### src/rtl/conv1_rm_pkg.sv
// Shared constants and state type for the conv1 row-major feature-map SRAM controller.
package conv1_rm_pkg;

    localparam int CONV1_RM_DATA_W = 16;
    localparam int CONV1_RM_ADDR_W = 9;
    localparam int CONV1_RM_DEPTH  = 336;

    typedef enum logic [1:0] {
        FILL,
        FULL,
        DRAIN
    } ctrl_state_e;

endpackage

### src/rtl/conv1_rm_sram_ctrl_if.sv
// Upstream write stream, downstream read stream and SRAM port-0 pins of the conv1 feature-map controller.
interface conv1_rm_sram_ctrl_if
    import conv1_rm_pkg::*;
#(
    parameter int DATA_WIDTH = CONV1_RM_DATA_W,
    parameter int ADDR_WIDTH = CONV1_RM_ADDR_W
) ();

    logic                  wr_valid;
    logic                  wr_ready;
    logic [DATA_WIDTH-1:0] wr_data;
    logic                  rd_start;
    logic                  rd_valid;
    logic                  rd_ready;
    logic [DATA_WIDTH-1:0] rd_data;
    logic                  rd_last;
    logic                  full;
    logic                  sram_csb0;
    logic                  sram_web0;
    logic [ADDR_WIDTH-1:0] sram_addr0;
    logic [DATA_WIDTH-1:0] sram_din0;
    logic [DATA_WIDTH-1:0] sram_dout0;

    // The controller is the slave of both streams and drives the macro pins.
    modport slave (
        input  wr_valid, wr_data, rd_start, rd_ready, sram_dout0,
        output wr_ready, rd_valid, rd_data, rd_last, full,
               sram_csb0, sram_web0, sram_addr0, sram_din0
    );

    modport master (
        output wr_valid, wr_data, rd_start, rd_ready, sram_dout0,
        input  wr_ready, rd_valid, rd_data, rd_last, full,
               sram_csb0, sram_web0, sram_addr0, sram_din0
    );

endinterface

### src/rtl/conv1_rm_rd_skid.sv
// Two-entry FIFO of {rd_last, data} that absorbs SRAM read data while the downstream stalls.
module conv1_rm_rd_skid #(
    parameter int DATA_WIDTH = 16
) (
    input  logic                clk0,
    input  logic                rst_n,
    input  logic                push,
    input  logic [DATA_WIDTH-1:0] push_data,
    input  logic                push_last,
    input  logic                pop,
    output logic [1:0]          count,
    output logic [DATA_WIDTH:0] head
);

    logic [DATA_WIDTH:0] mem_q [2];
    logic                rd_idx_q;
    logic                wr_idx_q;
    logic [1:0]          count_q;

    // NOTE: the two entries are reset as well so rd_data/rd_last are defined straight out of reset.
    always_ff @(posedge clk0 or negedge rst_n) begin
        if (!rst_n) begin
            mem_q[0] <= '0;
            mem_q[1] <= '0;
            rd_idx_q <= 1'b0;
            wr_idx_q <= 1'b0;
            count_q  <= 2'd0;
        end else begin
            if (push) begin
                mem_q[wr_idx_q] <= {push_last, push_data};
                wr_idx_q        <= ~wr_idx_q;
            end
            if (pop) begin
                rd_idx_q <= ~rd_idx_q;
            end
            count_q <= count_q + 2'(push) - 2'(pop);
        end
    end

    assign count = count_q;
    assign head  = mem_q[rd_idx_q];

endmodule

### src/rtl/conv1_rm_sram_ctrl.sv
// Port-0 master for the conv1 feature-map SRAM: sequential fill from a stream, ordered drain on command.
module conv1_rm_sram_ctrl
    import conv1_rm_pkg::*;
#(
    parameter int DATA_WIDTH = CONV1_RM_DATA_W,
    parameter int ADDR_WIDTH = CONV1_RM_ADDR_W,
    parameter int DEPTH      = CONV1_RM_DEPTH
) (
    input logic                 clk0,
    input logic                 rst_n,
    conv1_rm_sram_ctrl_if.slave bus
);

    // One extra bit so rd_ptr can sit at DEPTH once every address has been issued.
    localparam int               PTR_W  = ADDR_WIDTH + 1;
    localparam logic [PTR_W-1:0] DEPTH_P = PTR_W'(DEPTH);
    localparam logic [PTR_W-1:0] LAST_P  = PTR_W'(DEPTH - 1);

    ctrl_state_e           state_q, state_d;
    logic [PTR_W-1:0]      wr_ptr_q, wr_ptr_d;
    logic [PTR_W-1:0]      rd_ptr_q, rd_ptr_d;
    logic                  inflight_q;
    logic                  inflight_last_q;
    logic [ADDR_WIDTH-1:0] addr_q;
    logic [DATA_WIDTH-1:0] din_q;
    logic                  do_write;
    logic                  do_read;
    logic                  pop;
    logic [2:0]            occ_after;
    logic [1:0]            skid_count;
    logic [DATA_WIDTH:0]   skid_head;

    assign pop       = bus.rd_valid && bus.rd_ready;
    assign occ_after = 3'(skid_count) + 3'(inflight_q) - 3'(pop);

    // NOTE: every output of this block gets a default first, so no path leaves a latch behind.
    always_comb begin
        state_d        = state_q;
        wr_ptr_d       = wr_ptr_q;
        rd_ptr_d       = rd_ptr_q;
        do_write       = 1'b0;
        do_read        = 1'b0;
        bus.wr_ready   = (state_q == FILL);
        bus.full       = (state_q == FULL);
        bus.sram_csb0  = 1'b1;
        bus.sram_web0  = 1'b1;
        bus.sram_addr0 = addr_q;
        bus.sram_din0  = din_q;

        unique case (state_q)
            FILL: begin
                if (bus.wr_valid) begin
                    do_write       = 1'b1;
                    bus.sram_csb0  = 1'b0;
                    bus.sram_web0  = 1'b0;
                    bus.sram_addr0 = wr_ptr_q[ADDR_WIDTH-1:0];
                    bus.sram_din0  = bus.wr_data;
                    if (wr_ptr_q == LAST_P) begin
                        wr_ptr_d = '0;
                        state_d  = FULL;
                    end else begin
                        wr_ptr_d = wr_ptr_q + 1'b1;
                    end
                end
            end
            FULL: begin
                if (bus.rd_start) begin
                    state_d = DRAIN;
                end
            end
            DRAIN: begin
                // Never let issued-but-unpopped words exceed the two skid slots.
                if (rd_ptr_q < DEPTH_P && occ_after < 3'd2) begin
                    do_read        = 1'b1;
                    bus.sram_csb0  = 1'b0;
                    bus.sram_addr0 = rd_ptr_q[ADDR_WIDTH-1:0];
                    rd_ptr_d       = rd_ptr_q + 1'b1;
                end
                if (pop && skid_count == 2'd1 && !inflight_q && rd_ptr_q == DEPTH_P) begin
                    state_d  = FILL;
                    rd_ptr_d = '0;
                end
            end
            default: begin
                state_d = FILL;
            end
        endcase
    end

    // NOTE: sequential state uses non-blocking assignments so every flop samples pre-edge values.
    always_ff @(posedge clk0 or negedge rst_n) begin
        if (!rst_n) begin
            state_q         <= FILL;
            wr_ptr_q        <= '0;
            rd_ptr_q        <= '0;
            inflight_q      <= 1'b0;
            inflight_last_q <= 1'b0;
            addr_q          <= '0;
            din_q           <= '0;
        end else begin
            state_q         <= state_d;
            wr_ptr_q        <= wr_ptr_d;
            rd_ptr_q        <= rd_ptr_d;
            inflight_q      <= do_read;
            inflight_last_q <= do_read && (rd_ptr_q == LAST_P);
            if (do_write || do_read) begin
                addr_q <= bus.sram_addr0;
            end
            if (do_write) begin
                din_q <= bus.wr_data;
            end
        end
    end

    // The macro's read data is only valid up to the edge after the read, so it is pushed there unconditionally.
    conv1_rm_rd_skid #(
        .DATA_WIDTH(DATA_WIDTH)
    ) u_skid (
        .clk0      (clk0),
        .rst_n     (rst_n),
        .push      (inflight_q),
        .push_data (bus.sram_dout0),
        .push_last (inflight_last_q),
        .pop       (pop),
        .count     (skid_count),
        .head      (skid_head)
    );

    assign bus.rd_valid = (skid_count != 2'd0);
    assign bus.rd_data  = skid_head[DATA_WIDTH-1:0];
    assign bus.rd_last  = skid_head[DATA_WIDTH];

endmodule

### src/flat_wrapper.sv
// flat-port wrapper written by rule: the top's interface ports become plain ports
module conv1_rm_sram_ctrl_flat import conv1_rm_pkg::*;
#(
    parameter int DATA_WIDTH = CONV1_RM_DATA_W,
    parameter int ADDR_WIDTH = CONV1_RM_ADDR_W,
    parameter int DEPTH      = CONV1_RM_DEPTH
)
  (clk0, rst_n, bus_wr_valid, bus_wr_data, bus_rd_start, bus_rd_ready, bus_sram_dout0, bus_wr_ready, bus_rd_valid, bus_rd_data, bus_rd_last, bus_full, bus_sram_csb0, bus_sram_web0, bus_sram_addr0, bus_sram_din0);
  conv1_rm_sram_ctrl_if #(.DATA_WIDTH(DATA_WIDTH), .ADDR_WIDTH(ADDR_WIDTH)) bus_i ();
  input logic clk0;
  input logic rst_n;
  input wire logic [$bits(bus_i.wr_valid)-1:0] bus_wr_valid;
  input wire logic [$bits(bus_i.wr_data)-1:0] bus_wr_data;
  input wire logic [$bits(bus_i.rd_start)-1:0] bus_rd_start;
  input wire logic [$bits(bus_i.rd_ready)-1:0] bus_rd_ready;
  input wire logic [$bits(bus_i.sram_dout0)-1:0] bus_sram_dout0;
  output wire logic [$bits(bus_i.wr_ready)-1:0] bus_wr_ready;
  output wire logic [$bits(bus_i.rd_valid)-1:0] bus_rd_valid;
  output wire logic [$bits(bus_i.rd_data)-1:0] bus_rd_data;
  output wire logic [$bits(bus_i.rd_last)-1:0] bus_rd_last;
  output wire logic [$bits(bus_i.full)-1:0] bus_full;
  output wire logic [$bits(bus_i.sram_csb0)-1:0] bus_sram_csb0;
  output wire logic [$bits(bus_i.sram_web0)-1:0] bus_sram_web0;
  output wire logic [$bits(bus_i.sram_addr0)-1:0] bus_sram_addr0;
  output wire logic [$bits(bus_i.sram_din0)-1:0] bus_sram_din0;
  assign bus_i.wr_valid = bus_wr_valid;
  assign bus_i.wr_data = bus_wr_data;
  assign bus_i.rd_start = bus_rd_start;
  assign bus_i.rd_ready = bus_rd_ready;
  assign bus_i.sram_dout0 = bus_sram_dout0;
  assign bus_wr_ready = bus_i.wr_ready;
  assign bus_rd_valid = bus_i.rd_valid;
  assign bus_rd_data = bus_i.rd_data;
  assign bus_rd_last = bus_i.rd_last;
  assign bus_full = bus_i.full;
  assign bus_sram_csb0 = bus_i.sram_csb0;
  assign bus_sram_web0 = bus_i.sram_web0;
  assign bus_sram_addr0 = bus_i.sram_addr0;
  assign bus_sram_din0 = bus_i.sram_din0;
  conv1_rm_sram_ctrl #(.DATA_WIDTH(DATA_WIDTH), .ADDR_WIDTH(ADDR_WIDTH), .DEPTH(DEPTH)) u_core (.clk0(clk0), .rst_n(rst_n), .bus(bus_i));
endmodule
### config.mk
export PLATFORM = asap7
export DESIGN_NAME = conv1_rm_sram_ctrl_flat
export DESIGN_NICKNAME = d
export VERILOG_FILES = /design/src/rtl/conv1_rm_pkg.sv /design/src/rtl/conv1_rm_sram_ctrl_if.sv /design/src/rtl/conv1_rm_rd_skid.sv /design/src/rtl/conv1_rm_sram_ctrl.sv /design/src/flat_wrapper.sv
export SDC_FILE = /design/constraint.sdc
export NUM_CORES = 1
export LEC_CHECK = 0
export BUFFER_PORTS_ARGS = -buffer_cell BUFx2_ASAP7_75t_R
export CAP_MARGIN = 10
export CORE_UTILIZATION = 51
export CORNER = BC
export DETAILED_ROUTE_END_ITERATION = 12
export GPL_TIMING_DRIVEN = 0
export HOLD_SLACK_MARGIN = 2.0
export PLACE_DENSITY_LB_ADDON = 0.1
export SYNTH_ARGS = -nofsm -noshare
export SYNTH_HDL_FRONTEND = slang
export SYNTH_SLANG_ARGS = --single-unit
### constraint.sdc
# times in ps, capacitances in fF
create_clock -name clk0 -period 230 [get_ports clk0]
set_input_delay 46 -clock clk0 [delete_from_list [all_inputs] [get_ports clk0]]
set_output_delay 46 -clock clk0 [all_outputs]
set_load 10 [all_outputs]
Yosys cells after proc, flatten, opt, wreduce, memory -nomap -nowiden:

Cells that the tools add are included.

* flip-flop bits (word level): 87
* latch bits: 0
* memory bits (writable): 0
* bits in read-only memories: 0
* input port bits: 37
* word-level logic and storage cells: 79
* memories kept: 0

* $add $sub $neg: 6
* $mul: 0
* div/mod/pow operators: 0
* $lt $le $gt $ge: 5
* equality and inequality tests: 10
* shift-type cells: 0
* multiplexer cells: 27
* bitwise gates (word level): 4
* reductions and logical operators: 15

Operators by type and width (count)
* $mux W17: 4
* $bwmux W34: 1
* $mux W16: 2
* $eq A10 B9 Y1 const B: 3
* $mux W10: 3
* $add A10 B1 Y10 const B: 2
* $mux W9: 2
* $pmux W9 S2: 1
* $demux W17 S1: 1
* $lt A10 B9 Y1 const B: 1
* $mux W2: 4
* $logic_and A1 B1 Y1: 7
* $mux W1: 7
* $pmux W2 S3: 1
* $eq A2 B1 Y1 const B: 2
* $ge A2 B2 Y1 const B: 2
* $ne A2 B1 Y1 const B: 2
* $ne A2 B2 Y1 const B: 2
* $not A1 Y2: 2
* $reduce_and A2 Y1: 2
* $reduce_and A4 Y1: 1
* $reduce_bool A2 Y1: 2
* $add A2 B1 Y3: 1
* $lt A3 B2 Y1 const B: 1
* other kinds (10): 11

Logic depth before layout (Yosys ltp):

* depth after elaboration: 8
* mapped depth: 8
* gate-level depth less buffers: 6

By module:

A second synthesis with hierarchy kept.

* cell total of the unflattened synthesis: 406
* area total of the unflattened synthesis: 61.703 um^2

Modules (own cells, without submodules)
* conv1_rm_sram_ctrl: times used 1, cells an instance 217, area an instance 33.957 um^2
* conv1_rm_rd_skid: times used 1, cells an instance 189, area an instance 27.746 um^2

Worst setup path before layout:

No wires, ideal clock.

* kind: register to output
* start point: register u_core.state_q[0]
* end point: output bus_sram_addr0[0]
* arrival: 226.9 ps
* data required time: 184.0 ps
* path slack: -42.9 ps
* stages on the path, launching flop included: 8
* buffers on the path: 2
* cells stage by stage: DFFASRHQNx1 -> AND3x1 -> BUFx6f -> INVx2 -> BUFx4f -> NAND2x1 -> INVx3 -> AO221x1

* cells in the longest elaborated chain, start to end: 2
* elaborated cells on any way between the ends: 3
* those cells by class: eq/ne (1); mux (1); reduce/logical (1)

RTL lines
* start: declaration: RTL line conv1_rm_sram_ctrl.sv:19 `ctrl_state_e state_q, state_d;`
* start signal: assignment: RTL line conv1_rm_sram_ctrl.sv:101 `state_q <= state_d;`
* $eq A2 B2 Y1 or $logic_not A2 Y1 (tied branches): RTL line conv1_rm_sram_ctrl.sv:50 `unique case (state_q)`
* $pmux W9 S2 (*): RTL line conv1_rm_sram_ctrl.sv:50
* end: declaration: RTL line flat_wrapper.sv:24 `output wire logic [$bits(bus_i.sram_addr0)-1:0] bus_sram_addr0;`

Every way passes the cells marked *; elsewhere a longest branch is shown, timed or not.

Final worst setup path:

* start point: register u_core.inflight_q
* end point: output bus_sram_addr0[8]

* cells in the longest elaborated chain, start to end: 6

RTL lines
* start: declaration: RTL line conv1_rm_sram_ctrl.sv:22 `logic inflight_q;`
* start signal: assignment: RTL line conv1_rm_sram_ctrl.sv:104 `inflight_q <= do_read;`
* $add A2 B1 Y3: RTL line conv1_rm_sram_ctrl.sv:34 `assign occ_after = 3'(skid_count) + 3'(inflight_q) - 3'(pop);`
* $sub A3 B1 Y3: RTL line conv1_rm_sram_ctrl.sv:34
* $lt A3 B2 Y1: RTL line conv1_rm_sram_ctrl.sv:73 `if (rd_ptr_q < DEPTH_P && occ_after < 3'd2) begin`
* $logic_and A1 B1 Y1: RTL line conv1_rm_sram_ctrl.sv:73
* $mux W9: RTL line conv1_rm_sram_ctrl.sv:73
* $pmux W9 S2: RTL line conv1_rm_sram_ctrl.sv:50

Every way passes these cells.

==> impl_metrics.ini <==
[min_path]
min_from = bus_rd_start
min_path_type = primary input to register

[timing]
rsz0062_at_grt = yes
period_share = 1.31
fin_tns_setup_ps = -1085
worst_pin_slew_ps = 63.7
drv_slew = 0
clock_skew_ps = 3.35
slew_headroom = 0.801
fin_crit_ps = 301
setup_violations = 26
finalHoldViolations = 0
max_freq_mhz = 3320
setup_ws_ps = -70.8

[synthesis]
synth-simple-area-share = 0.170
synth_compound_area_frac = 0.189
synth_ff_type = DFFASRHQNx1
netlist_instances = 382
synth-seq-cells = 87
postSynth.asyncResetShare = 1.00
yosys.area_share.adder = 0
syn_area_um2 = 60.5
ys_seq_area_frac = 0.545
synth_comb_area_leader = compound AO/OA/AOI/OAI gates
synth.avg_cell_area_um2 = 0.158
yosysWarnings = 1
synth_xor_area_frac = 0.0429
synth_cell_types = 33

[drt]
wirelength_um = 1190
wire_per_inst_um = 1.71
vias = 4248
dr.pass1.iters = 4
drcViolationCount = 0
drt_iter0_markers = 91
drtAntennaViolNets = 0
vias_per_cell = 6.12

[floorplan]
die_h_um = 12.9
ios = 84
fp.dieArea_um2 = 166
row_count = 40
core_area_um2 = 117
start_util = 0.516
die_w_um = 12.9

[pwr]
p_leak_nw = 45.6
pwr_density_cell_mw_per_mm2 = 25300
worst_ir_drop_vdd_mv = 13.5

[global_routing]
grt_max_degree = 40
grt_pass1_vias = 4091
track_usage = 0.0884
grt_pass1_wl_um = 1910
grt-ovfl-total = 0

[layout]
area_growth_pct = 38.9
layout-drive-gt1-share = 0.381
stdcell_count = 694
nets = 646
antennaDiodeCount = 0

[worst_setup_path]
cp-start-kind = register
crit_fanout = 6
crit_required_ps = 184
crit_arrival_ps = 255
crit_path_start = u_core.inflight_q
timing.rr.start = u_core.u_skid.count[1]
cp-end-kind = primary output
critPathKind = register to primary output

[placed_design]
place.gp.congestion = 0.529
hpwl_um = 825
dpl.cell_count = 633
portBuffers = 83

[status]
outcome = complete, but fails checks
failed_checks = negative setup slack

[clocking]
clock-sinks = 87
root_buffer = BUFx4
cts_buffers = 9
clock_path_buffers = 2
htreeDepth = 3
cts_tree = built
clk_latency_ps = 48
path_clk_slew_ps = 20

[flow_run]
cap_violations = 0
## cell usage after synthesis, drive strengths merged, types with 4 or more instances
master | n | area share
XNOR2 | 10 | 0.027
AND4 | 4 | 0.0067
INV | 37 | 0.027
AO21 | 52 | 0.075
DFFASRHQN | 87 | 0.54
OAI21 | 18 | 0.035
XOR2 | 6 | 0.016
AOI21 | 4 | 0.0077
NOR2 | 55 | 0.079
NAND2 | 23 | 0.033
OR4 | 7 | 0.012
OR3 | 6 | 0.0087
OA22 | 5 | 0.012
OA21 | 23 | 0.039
BUF | 19 | 0.026
AND2 | 5 | 0.0082
## metrics by stage
step	total power, mW	hold WS [ps]	instance area [um2]	setup slack (ps)	util
after global routing	2.19	6.29	84.1	-81.5	0.717
final	2.13	8.59	84.1	-70.8	0.717
after CTS	2.08	7.23	82.1	-74.9	0.700
after detailed placement	1.52	38.8	73.6	-44.1	0.627
after floorplan	1.33	29.1	64.5	-16.9	-
after global placement	1.51	38.1	72.9	-43.6	0.622
## layout by cell type, fill, tap and decap left out, types with 4 or more instances in the layout
cell type     n
OA21x2       23
XNOR2x2       8
BUFx6f       36
OR3x1         6
AND4x1        4
OAI21x1      18
DFFASRHQNx1  87
BUFx4f        4
BUFx12f       6
AOI21x1       4
INVx1        34
NOR2x2       14
AND2x2        4
OA22x2        5
NOR2x1       41
BUFx3        50
XOR2x2        6
TIEHIx1      87
AO21x1       52
BUFx2        51
BUFx4         9
NAND2x1      22
OR4x1         7
## sequential cells by signal (all words and copies together) (netlist names)
signal / flops
u_core.state_q: 2
u_core.addr_q: 9
u_core.din_q: 16
u_core.rd_ptr_q: 10
u_core.u_skid.count: 2
u_core.u_skid.rd_idx_q: 1
u_core.u_skid.wr_idx_q: 1
u_core.inflight_q: 1
u_core.wr_ptr_q: 10
u_core.u_skid.mem_q: 34
u_core.inflight_last_q: 1
## cell type report
class | instances | area [um2]
Fill cell | 574 | 33.2
Sequential cell | 87 | 33.0
Multi-Input combinational cell | 238 | 25.2
Timing Repair Buffer | 130 | 13.7
Tie cell | 87 | 3.81
Buffer | 19 | 2.33
Tap cell | 80 | 2.33
Clock buffer | 13 | 1.79
Inverter | 37 | 1.69
Clock inverter | 3 | 0.248
## cell families (layout without fill, tap and decap cells)
family                    Yosys count  after routing
AOI/OAI and AO/OA                 111            111
xor gates and xnor gates           16             16
DFF                                87             87
buffers and inverters              56            202
and+or+nand+nor                   111            111
other                               1             87
## path summary, 6_finish.rpt
path / to / slack (ps) / depth (start not counted)
max reg2reg: u_core.rd_ptr_q[3] / 6 / 8
min: u_core.state_q[1] / 9 / 2
min reg2reg: u_core.rd_ptr_q[9] / 39 / 1
min in group asynchronous: u_core.u_skid.mem_q[8] / 12 / 2
max in group asynchronous: u_core.wr_ptr_q[1] / 163 / 3
max: bus_sram_addr0[8] / -71 / 9
## critical path, stage by stage, from the launching register on
cell         delay (ps)
DFFASRHQNx1          41
BUFx3                18
AO21x1               18
AO221x1              27
NAND3x1              24
INVx2                13
BUFx6f               18
AOI22x1              14
OAI21x1              12
BUFx6f               18
## metal layers
layer  track usage  wire, um  up-vias
M1               -         -     1630
M7               0         0        -
M5          0.0333        56        0
M4          0.0298       108       56
M2           0.189       417     2350
M6               0         0        0
M3           0.182       605      212
## power breakdown
group / switching [mW] / internal (mW) / total, mW
combinational: 0.637 / 0.483 / 1.12
sequential: 0.0835 / 0.522 / 0.605
clock: 0.196 / 0.208 / 0.404
## repair_timing
item | CTS | global route
hold buffers | 1 | 0
endpoints found under the hold margin | 10 | 0
gates resized for setup | 129 | 18
pin swaps | 9 | 9
setup endpoints to repair | 44 | 44
gates cloned | 1 | 1
setup buffers | 27 | 17
Power figures use the tool's default switching activity.
